[src/rtl/enigma_rotor_path.sv]
// Enigma rotor datapath (rotors I-II-III): steps the rotors per key, runs the
// forward pass, hands the letter to an external reflector, runs the inverse
// pass and pulses the lamp letter. One working register is shared by all passes.
module enigma_rotor_path #(
    parameter logic [4:0] NOTCH_L = 5'd16,
    parameter logic [4:0] NOTCH_M = 5'd4,
    parameter logic [4:0] NOTCH_R = 5'd21
) (
    input  logic        clk,
    input  logic        rst,
    input  logic        key_valid,
    input  logic [4:0]  key_in,
    output logic        key_ready,
    input  logic        pos_load,
    input  logic [14:0] pos_in,
    output logic [14:0] pos_out,
    output logic [4:0]  ref_out,
    input  logic [4:0]  ref_in,
    output logic        lamp_valid,
    output logic [4:0]  lamp_out
);

    typedef enum logic [2:0] {IDLE, STEP, FWD, REFL_SEND, REFL_CAP, BWD, DONE} state_t;

    localparam logic [1:0] ROT_R = 2'd0;
    localparam logic [1:0] ROT_M = 2'd1;
    localparam logic [1:0] ROT_L = 2'd2;

    // Wirings, 0-based index -> 0-based letter, and their inverses.
    localparam logic [4:0] WIRE_L [26] = '{5'd4, 5'd10, 5'd12, 5'd5, 5'd11, 5'd6, 5'd3, 5'd16, 5'd21, 5'd25, 5'd13, 5'd19, 5'd14,
                                           5'd22, 5'd24, 5'd7, 5'd23, 5'd20, 5'd18, 5'd15, 5'd0, 5'd8, 5'd1, 5'd17, 5'd2, 5'd9};
    localparam logic [4:0] WIRE_M [26] = '{5'd0, 5'd9, 5'd3, 5'd10, 5'd18, 5'd8, 5'd17, 5'd20, 5'd23, 5'd1, 5'd11, 5'd7, 5'd22,
                                           5'd19, 5'd12, 5'd2, 5'd16, 5'd6, 5'd25, 5'd13, 5'd15, 5'd24, 5'd5, 5'd21, 5'd14, 5'd4};
    localparam logic [4:0] WIRE_R [26] = '{5'd1, 5'd3, 5'd5, 5'd7, 5'd9, 5'd11, 5'd2, 5'd15, 5'd17, 5'd19, 5'd23, 5'd21, 5'd25,
                                           5'd13, 5'd24, 5'd4, 5'd8, 5'd22, 5'd6, 5'd0, 5'd10, 5'd12, 5'd20, 5'd18, 5'd16, 5'd14};
    localparam logic [4:0] INV_L  [26] = '{5'd20, 5'd22, 5'd24, 5'd6, 5'd0, 5'd3, 5'd5, 5'd15, 5'd21, 5'd25, 5'd1, 5'd4, 5'd2,
                                           5'd10, 5'd12, 5'd19, 5'd7, 5'd23, 5'd18, 5'd11, 5'd17, 5'd8, 5'd13, 5'd16, 5'd14, 5'd9};
    localparam logic [4:0] INV_M  [26] = '{5'd0, 5'd9, 5'd15, 5'd2, 5'd25, 5'd22, 5'd17, 5'd11, 5'd5, 5'd1, 5'd3, 5'd10, 5'd14,
                                           5'd19, 5'd24, 5'd20, 5'd16, 5'd6, 5'd4, 5'd13, 5'd7, 5'd23, 5'd12, 5'd8, 5'd21, 5'd18};
    localparam logic [4:0] INV_R  [26] = '{5'd19, 5'd0, 5'd6, 5'd1, 5'd15, 5'd2, 5'd18, 5'd3, 5'd16, 5'd4, 5'd20, 5'd5, 5'd21,
                                           5'd13, 5'd25, 5'd7, 5'd24, 5'd8, 5'd23, 5'd9, 5'd22, 5'd11, 5'd17, 5'd10, 5'd14, 5'd12};

    function automatic logic [4:0] add26(input logic [4:0] a, input logic [4:0] b);
        logic [5:0] s;
        s = {1'b0, a} + {1'b0, b};
        if (s >= 6'd26) s = s - 6'd26;
        return s[4:0];
    endfunction

    function automatic logic [4:0] sub26(input logic [4:0] a, input logic [4:0] b);
        logic [5:0] s;
        s = {1'b0, a} + 6'd26 - {1'b0, b};
        if (s >= 6'd26) s = s - 6'd26;
        return s[4:0];
    endfunction

    function automatic logic [4:0] inc26(input logic [4:0] a);
        return (a == 5'd25) ? 5'd0 : a + 5'd1;
    endfunction

    function automatic logic [4:0] clamp_pos(input logic [4:0] a);
        return (a > 5'd25) ? 5'd0 : a;
    endfunction

    function automatic logic [4:0] wire_lookup(input logic [1:0] rotor, input logic inverse,
                                               input logic [4:0] idx);
        logic [4:0] w;
        w = 5'd0;
        case ({inverse, rotor})
            {1'b0, ROT_R}: w = WIRE_R[idx];
            {1'b0, ROT_M}: w = WIRE_M[idx];
            {1'b0, ROT_L}: w = WIRE_L[idx];
            {1'b1, ROT_R}: w = INV_R[idx];
            {1'b1, ROT_M}: w = INV_M[idx];
            {1'b1, ROT_L}: w = INV_L[idx];
            default:       w = 5'd0;
        endcase
        return w;
    endfunction

    state_t     state, state_nxt;
    logic [1:0] sub, sub_nxt;
    logic [4:0] pos_l, pos_m, pos_r;
    logic [4:0] acc;
    logic       key_ok;
    logic [1:0] rotor;
    logic [4:0] pass_pos, pass_out;

    assign key_ok     = (key_in != 5'd0) && (key_in <= 5'd26);
    assign key_ready  = (state == IDLE) && !pos_load;
    assign lamp_valid = (state == DONE);
    assign pos_out    = {pos_l, pos_m, pos_r};

    // One rotor pass on the working letter; the sub-index picks the rotor, the state the direction.
    always_comb begin
        rotor    = (state == BWD) ? (ROT_L - sub) : sub;
        pass_pos = pos_l;
        case (rotor)
            ROT_R:   pass_pos = pos_r;
            ROT_M:   pass_pos = pos_m;
            default: pass_pos = pos_l;
        endcase
        pass_out = sub26(wire_lookup(rotor, state == BWD, add26(acc, pass_pos)), pass_pos);
    end

    // State and sub-index register.
    always_ff @(posedge clk) begin
        // NOTE: registers use non-blocking (<=) so every flop samples pre-edge values.
        if (rst) begin
            state <= IDLE;
            sub   <= 2'd0;
        end else begin
            state <= state_nxt;
            sub   <= sub_nxt;
        end
    end

    // Next-state sequencing through step, forward, reflector handshake and backward passes.
    always_comb begin
        // NOTE: defaults first so no path leaves a signal unassigned and infers a latch.
        state_nxt = state;
        sub_nxt   = sub;
        case (state)
            IDLE:      if (key_valid && key_ready && key_ok) state_nxt = STEP;
            STEP:      begin state_nxt = FWD; sub_nxt = 2'd0; end
            FWD:       if (sub == 2'd2) begin state_nxt = REFL_SEND; sub_nxt = 2'd0; end
                       else sub_nxt = sub + 2'd1;
            REFL_SEND: state_nxt = REFL_CAP;
            REFL_CAP:  begin state_nxt = BWD; sub_nxt = 2'd0; end
            BWD:       if (sub == 2'd2) begin state_nxt = DONE; sub_nxt = 2'd0; end
                       else sub_nxt = sub + 2'd1;
            DONE:      state_nxt = IDLE;
            default:   state_nxt = IDLE;
        endcase
    end

    // Datapath: position load/step, working letter, reflector drive and lamp letter.
    always_ff @(posedge clk) begin
        if (rst) begin
            pos_l    <= 5'd0;
            pos_m    <= 5'd0;
            pos_r    <= 5'd0;
            acc      <= 5'd0;
            ref_out  <= 5'd0;
            lamp_out <= 5'd0;
        end else begin
            case (state)
                IDLE: begin
                    if (pos_load) begin
                        pos_l <= clamp_pos(pos_in[14:10]);
                        pos_m <= clamp_pos(pos_in[9:5]);
                        pos_r <= clamp_pos(pos_in[4:0]);
                    end else if (key_valid && key_ok) begin
                        acc <= key_in - 5'd1;
                    end
                end
                STEP: begin
                    // Notch tests use pre-step positions; middle at its notch double-steps.
                    pos_r <= inc26(pos_r);
                    if (pos_r == NOTCH_R || pos_m == NOTCH_M) pos_m <= inc26(pos_m);
                    if (pos_m == NOTCH_M) pos_l <= inc26(pos_l);
                end
                FWD: begin
                    acc <= pass_out;
                    if (sub == 2'd2) ref_out <= pass_out + 5'd1;
                end
                REFL_CAP: acc <= (ref_in >= 5'd1 && ref_in <= 5'd26) ? ref_in - 5'd1 : 5'd0;
                BWD: begin
                    acc <= pass_out;
                    if (sub == 2'd2) lamp_out <= pass_out + 5'd1;
                end
                default: ;
            endcase
        end
    end

    // Unused parameter kept for completeness of the rotor set: left rotor has no rotor to its left.
    logic unused_notch_l;
    assign unused_notch_l = ^NOTCH_L;

endmodule

[config.mk]
export PLATFORM = ihp-sg13g2
export DESIGN_NAME = enigma_rotor_path
export DESIGN_NICKNAME = d
export VERILOG_FILES = /design/src/rtl/enigma_rotor_path.sv
export SDC_FILE = /design/constraint.sdc
export NUM_CORES = 1
export LEC_CHECK = 0
export ABC_AREA = 1
export BUFFER_PORTS_ARGS = -buffer_cell sg13g2_buf_2
export CAP_MARGIN = 20
export CORE_ASPECT_RATIO = 1.75
export CORE_MARGIN = 20
export CORE_UTILIZATION = 50
export DETAILED_ROUTE_END_ITERATION = 8
export HOLD_SLACK_MARGIN = 0.15
export PLACE_DENSITY = 0.72
export SLEW_MARGIN = 25
export SYNTH_ARGS = -nofsm -noshare
export SYNTH_HDL_FRONTEND = slang
export SYNTH_SLANG_ARGS = --single-unit
[constraint.sdc]
create_clock -name clk -period 3.48 [get_ports clk]
set_input_delay 0.348 -clock clk [delete_from_list [all_inputs] [get_ports clk]]
set_output_delay 0.348 -clock clk [all_outputs]
set_load 0.005 [all_outputs]
==> reports/metrics.yaml, run 1 <==
num_io_pins: 56
final_antenna_net_count: 0
rsz0062_at_grt: "yes"
dpl.cell_count: 954
cts_root_buf: "buf_8"
maxCapViolCount: 0
cts_sinks: 35
ctsHoldBuffers: 0
place_congestion: 0.565
syn2layout_area_growth_pct: 38.3
wl_per_cell_um: 22.8
cts_tree: "built"
final_cells: 1053
finalSetupViolCount: 12
drv_fanout: 0
hold_end: "pos_l[3]"
avgViaCountPerCell: 6.09
finalCritPeriodShare: 1.17
critPathLaunch: "state[0]"
globalRouteOverflowTotal: 0
critPathRequiredTime_ns: 3.53
multi_input_area_um2: 5420
finClkSkew_ns: 0.00426
fmax_mhz: 245
regToRegSetupSlack_ns: -0.61
route.metal3.wl_um: 7060
synth-seq-cells: 35
synth_top_flop_cell: "dfrbpq_1"
drt_iter0_markers: 793
wl_metal4_um: 5000
violations: "negative setup slack"
synth-seq-area-share: 0.225
nWellTaps: 0
numCtsBuffers: 9
tightest_slew_ns: 0.288
cp_slowest_cell: "nand3_1"
diodes: 0
fp-row-count: 42
ys_warn_count: 1
end_kind: "flop"
cts.clk_slew.worst_paths_ns: 0.03
r2r-end: "lamp_out[4]"
path_common_cell: "nand2_2"
rr_worst_depth: 42
die_w_um: 133
dpl.hpwl_um: 18400
grt_pass1_vias: 5567
hold_class: "in2reg"
initial_utilization: 0.516
drc_errors: 0
fin_crit_ns: 4.09
hold_depth: 2
cp-start-kind: "flop"
critPathMaxFanout: 6
final_common_cell: "buf_1"
hold_start: "rst"
syn_avg_cell_area_um2: 10.5
max_stage_delay_ns: 0.21
antenna_found_initial: 0
status: "complete, but fails checks"
final_cell_mix: "216 x buf_1, 135 x nand2_1, 81 x inv_1"
arrival_ns: 4.14
fin_nets: 1079
track_usage: 0.119
seq_area_um2: 1720
syn_inst: 730
insertion_delay_ns: 0.17
synth_cell_types: 33
coreArea_um2: 14800
drive_gt1_frac: 0.197
timing.rr.start: "state[0]"
finalHoldViolations: 0
fillers: 806
wirelength_um: 24000
cts_buffer_depth: 2
grt_first_pass_wirelength_um: 35900
path_class: "reg2reg"
layout_setup_ws_ns: -0.606
dieArea_um2: 27100
die_h_um: 203
dr.pass1.iters: 5
cts_max_level: 3
syn-cell-area_um2: 7630
wl_metal2_um: 11900
grt_max_degree: 9
portBuffers: 55
slew_headroom: 0.885
vias: 6410
drv_slew: 0
==> through the flow <==
stage / setup TNS [ns] / area [um^2] / util / hold WS [ns] / setup WS (ns)
3_3_place_gp: -1.94 / 9340 / 0.632 / 0.322 / -0.223
2_1_floorplan: 0 / 7880 / - / 0.310 / 0.00755
4_1_cts: -2.31 / 10200 / 0.689 / 0.305 / -0.227
5_1_grt: -10.05 / 10600 / 0.714 / 0.310 / -0.889
3_5_place_dp: -4.07 / 9340 / 0.632 / 0.322 / -0.396
6_report: -6.84 / 10600 / 0.714 / 0.315 / -0.606
==> Yosys cell counts, types with 2 or more instances <==
library cell  number  area, um^2
buf_4              4        58.1
inv_4              2        21.8
inv_2              6        43.5
buf_2              3        27.2
dfrbpq_1          35        1710
inv_1             79         430
nand3_1           63         572
and2_1             3        27.2
nor3_1            16         145
buf_1             13        94.3
nand4_1            3        32.7
a22oi_1            7        75.9
nand2b_1          13         118
o21ai_1           62         562
nand3b_1           5        63.5
a221oi_1          11         160
a21oi_1           70         635
nor2_1            79         573
nand2_2           21         229
nand2b_2           3        43.5
nand2_1          170        1230
xor2_1             5        72.6
nor2_2            14         152
buf_8              3        70.8
nor2b_1           16         145
a21o_1             3        38.1
xnor2_1           15         218
==> how the worst max path moves through the flow <==
stage                              to  cells past startpoint
after floorplan           lamp_out[4]                     43
after global placement    lamp_out[4]                     44
after detailed placement  lamp_out[4]                     42
after CTS                  ref_out[4]                     39
after global routing       ref_out[4]                     44
final                     lamp_out[4]                     42
==> worst max-delay path: cells and delay by family (launching register included) <==
family | cells | cell delay [ns]
AO/OA/AOI/OAI | 4 | 0.44
flip-flops | 1 | 0.18
XOR/XNOR | 1 | 0.14
AND/OR/NAND/NOR | 31 | 2.63
buffers and inverters | 6 | 0.59
==> final cells by class <==
cell class              instances  share of cell area
inverters                      87              0.0478
clock buffers                   9              0.0201
multi-input cells             584               0.513
flip-flops and latches         35               0.163
tie cells                      35              0.0241
clock inverters                 5             0.00258
repair buffers                298               0.230
==> flip-flops by register name (all words and copies together) (netlist names) <==
register,cells
pos_m,5
acc,5
ref_out,5
state,3
lamp_out,5
pos_r,5
sub,2
pos_l,5
==> kinds of logic after synthesis <==
family          after synthesis  share of synthesized area
compound gates              154                      0.195
simple gates                410                      0.444
flops                        35                      0.225
xor+xnor                     20                     0.0380
other cells                   1                   0.000951
buf+inv                     110                     0.0977
==> per-layer routing <==
metal / track usage / part of all wire / up-vias
Metal4: 0.0453 / 0.21 / 7
Metal2: 0.344 / 0.50 / 2824
Metal3: 0.119 / 0.29 / 551
Metal5: 0 / 0.00050 / -
Metal1: - / - / 3028
==> what timing repair did <==
| item | CTS | global route |
|---|---|---|
| cloned | 0 | 0 |
| setup buffers | 62 | 25 |
| resized for setup | 36 | 47 |
| pin swaps | 33 | 45 |
| setup endpoints to repair | 12 | 15 |
Power of run 1 is left out: the tool's default activity adds up to more than one toggle a clock period on the data nets, which glitch-free logic cannot reach.
==> inputs of run 2 (changes only) <==
Settings changed: CORE_MARGIN 20 to unset, PLACE_DENSITY 0.72 to 0.7.
Clock period 3.48 ns to 5.3 ns, I/O delays scaled along.
==> reports/metrics.yaml, run 2 (same netlist as run 1, synthesis figures left out) <==
rsz0062_at_grt: "no"
coreArea_um2: 14800
fmax_mhz: 212
tightest_slew_ns: 0.372
cp-start-kind: "flop"
insertion_delay_ns: 0.17
drive_gt1_frac: 0.135
final_antenna_net_count: 0
wl_per_cell_um: 23.4
die_w_um: 128
hold_depth: 2
cts_sinks: 35
cts_tree: "built"
fillers: 937
path_class: "reg2reg"
syn2layout_area_growth_pct: 12.1
wirelength_um: 19500
cts_max_level: 3
maxCapViolCount: 0
grt_first_pass_wirelength_um: 30600
num_io_pins: 56
cp_slowest_cell: "dfrbpq_1"
grt_max_degree: 9
dr.pass1.iters: 5
vias: 5228
cts_buffer_depth: 2
fin_crit_ns: 4.73
globalRouteOverflowTotal: 0
hold_class: "reg2reg"
portBuffers: 55
grt_pass1_vias: 4796
cts_root_buf: "buf_8"
max_stage_delay_ns: 0.26
path_common_cell: "nand2_1"
arrival_ns: 4.78
place_congestion: 0.611
drv_fanout: 0
numCtsBuffers: 9
die_h_um: 198
final_common_cell: "nand2_1"
drc_errors: 0
rr_worst_depth: 44
critPathRequiredTime_ns: 5.35
dieArea_um2: 25500
initial_utilization: 0.516
track_usage: 0.108
slew_headroom: 0.852
critPathMaxFanout: 8
status: "completed"
drt_iter0_markers: 384
cts.clk_slew.worst_paths_ns: 0.03
avgViaCountPerCell: 6.25
finalSetupViolCount: 0
finClkSkew_ns: 0.00247
fp-row-count: 42
finalCritPeriodShare: 0.892
drv_slew: 0
dpl.hpwl_um: 16700
diodes: 0
fin_nets: 862
nWellTaps: 0
finalHoldViolations: 0
final.setup.tns_ns: 0
end_kind: "flop"
final_cell_mix: "170 x nand2_1, 84 x inv_1, 79 x nor2_1"
antenna_found_initial: 0
-- run 2: cell types whose count changed in the layout (fill, tap and decap cells not counted), sizes merged --
cell and change:
buf -217
-- run 2: per-layer routing --
metal | GRT usage | wire length [um]
Metal2 | 0.305 | 10600
Metal4 | 0.0304 | 2920
Metal3 | 0.117 | 6050
Metal5 | 0 | 5
-- run 2: timing repair --
action                                 in CTS  in global routing
endpoints found under the hold margin       0                  0
setup endpoints to repair                   0                  5
setup buffers                               0                  2
hold buffers                                0                  0
resized for setup                           0                  0
-- run 2: final timing paths --
path	start	end	slack, ns
worst min-delay path	lamp_out[0]	lamp_out[0]	0.33
worst max-delay path	state[0]	lamp_out[4]	0.57
worst max register to register	state[0]	lamp_out[4]	0.57
worst min register to register	lamp_out[0]	lamp_out[0]	0.33
-- run 2: cell type report --
cell class                 count  area, um^2  area share
multi-input combinational    584        5160       0.604
tie                           35         254      0.0297
clock buffer                   9         212      0.0248
sequential                    35        1710       0.200
inverter                      87         495      0.0579
timing repair buffer          81         688      0.0804
clock inverter                 5        27.2     0.00318
-- run 2: critical path, delay by kind of cell (launching register included) --
kind	cells	cell delay, ns
AND/OR/NAND/NOR	34	3.00
buffers and inverters	6	0.74
XOR/XNOR	2	0.33
AO/OA/AOI/OAI	2	0.27
flip-flops	1	0.26
-- run 2: stage by stage --
stage / cell area, um^2 / setup slack [ns] / std cells / util / hold slack [ns]
2_1_floorplan: 7880 / 1.83 / 764 / - / 0.310
3_3_place_gp: 8300 / 0.678 / 820 / 0.561 / 0.322
3_5_place_dp: 8300 / 0.460 / 820 / 0.561 / 0.324
4_1_cts: 8540 / 0.448 / 834 / 0.578 / 0.331
5_1_grt: 8550 / 0.0419 / 836 / 0.579 / 0.349
6_report: 8550 / 0.575 / 836 / 0.579 / 0.329
Power of run 2 is left out for the same reason.
==> inputs of run 3 (changes only) <==
Clock period 5.3 ns to 5.06 ns, I/O delays scaled along.
==> reports/metrics.yaml, run 3 (same netlist as run 1, synthesis figures left out) <==
status: "completed"
max_stage_delay_ns: 0.25
place_congestion: 0.637
insertion_delay_ns: 0.17
critPathLaunch: "state[2]"
fin_crit_ns: 4.64
globalRouteOverflowTotal: 0
die_w_um: 128
coreArea_um2: 14800
track_usage: 0.108
dr.pass1.iters: 5
cts.clk_slew.worst_paths_ns: 0.03
diodes: 0
finalCritPeriodShare: 0.917
drc_errors: 0
cts_sinks: 35
nWellTaps: 0
timing.rr.start: "state[2]"
wl_per_cell_um: 23.5
drv_fanout: 0
fmax_mhz: 216
cts_root_buf: "buf_8"
drv_slew: 0
hold_start: "lamp_out[2]"
wirelength_um: 19700
final_antenna_net_count: 0
slew_headroom: 0.841
cts_max_level: 3
final_cell_mix: "169 x nand2_1, 84 x inv_1, 79 x nor2_1"
numCtsBuffers: 9
r2r-end: "lamp_out[4]"
vias: 5258
drt_iter0_markers: 469
initial_utilization: 0.516
dieArea_um2: 25500
hold_end: "lamp_out[2]"
hold_class: "reg2reg"
grt_max_degree: 9
critPathRequiredTime_ns: 5.11
cts_tree: "built"
avgViaCountPerCell: 6.29
rsz0062_at_grt: "no"
grt_pass1_vias: 4822
maxCapViolCount: 0
syn2layout_area_growth_pct: 12.2
drive_gt1_frac: 0.138
cts_buffer_depth: 2
critPathMaxFanout: 8
dpl.hpwl_um: 16700
arrival_ns: 4.69
finalSetupViolCount: 0
die_h_um: 198
path_class: "reg2reg"
cp-start-kind: "flop"
num_io_pins: 56
path_common_cell: "nand2_2"
finClkSkew_ns: 0.00236
end_kind: "flop"
tightest_slew_ns: 0.398
cp_slowest_cell: "dfrbpq_1"
fp-row-count: 42
portBuffers: 55
rr_worst_depth: 44
final.setup.tns_ns: 0
antenna_found_initial: 0
fin_nets: 862
finalHoldViolations: 0
grt_first_pass_wirelength_um: 30700
regToRegSetupSlack_ns: 0.42
final_common_cell: "nand2_1"
hold_depth: 2
run 3: cell types whose count changed in the layout (fill, tap and decap cells not counted):
cell,change
buf_1,-1
buf_4,+1
nand2_2,+1
nand2_1,-1
run 3: worst max-delay path by stage:
stage                  end  slack [ns]  depth (start not counted)
6_report       lamp_out[4]        0.42                         44
5_1_grt        lamp_out[4]        0.02                         47
4_1_cts        lamp_out[4]        0.40                         44
3_5_place_dp   lamp_out[4]        0.41                         42
3_3_place_gp   lamp_out[4]        0.61                         43
2_1_floorplan  lamp_out[4]        1.59                         43
run 3: repair_timing:
| action | in CTS | in global routing |
|---|---|---|
| endpoints found under the setup margin | 0 | 4 |
| hold buffers | 0 | 0 |
| hold endpoints to repair | 0 | 0 |
| resized for setup | 0 | 1 |
| setup buffers | 0 | 2 |
run 3: per-layer routing:
layer | vias up | GRT usage | wire length (um)
Metal5 | - | 0 | 9
Metal4 | 2 | 0.0381 | 3380
Metal3 | 390 | 0.120 | 6150
Metal2 | 2271 | 0.296 | 10100
Metal1 | 2595 | - | -
run 3: stage by stage:
| stage | hold slack, ns | setup slack (ns) | util | cell area (um^2) | instances |
|---|---|---|---|---|---|
| final | 0.332 | 0.421 | 0.579 | 8570 | 836 |
| after global routing | 0.351 | 0.0193 | 0.579 | 8570 | 836 |
| after CTS | 0.336 | 0.399 | 0.578 | 8540 | 834 |
| after detailed placement | 0.325 | 0.413 | 0.561 | 8300 | 820 |
| after global placement | 0.322 | 0.613 | 0.561 | 8300 | 820 |
| after floorplan | 0.310 | 1.59 | - | 7880 | 764 |
run 3: cell type report:
class / count / area [um^2]
Fill cell: 941 / 6220
Multi-Input combinational cell: 584 / 5170
Sequential cell: 35 / 1710
Timing Repair Buffer: 81 / 695
Inverter: 87 / 495
Tie cell: 35 / 254
Clock buffer: 9 / 212
Clock inverter: 5 / 27.2
run 3: critical path: cells and delay by family, from the launching register on:
family,cells,cell delay [ns]
AO/OA/AOI/OAI,3,0.23
flip-flops,1,0.25
AND/OR/NAND/NOR,31,2.86
XOR/XNOR,2,0.36
buffers and inverters,8,0.82
Power of run 3 is left out for the same reason.
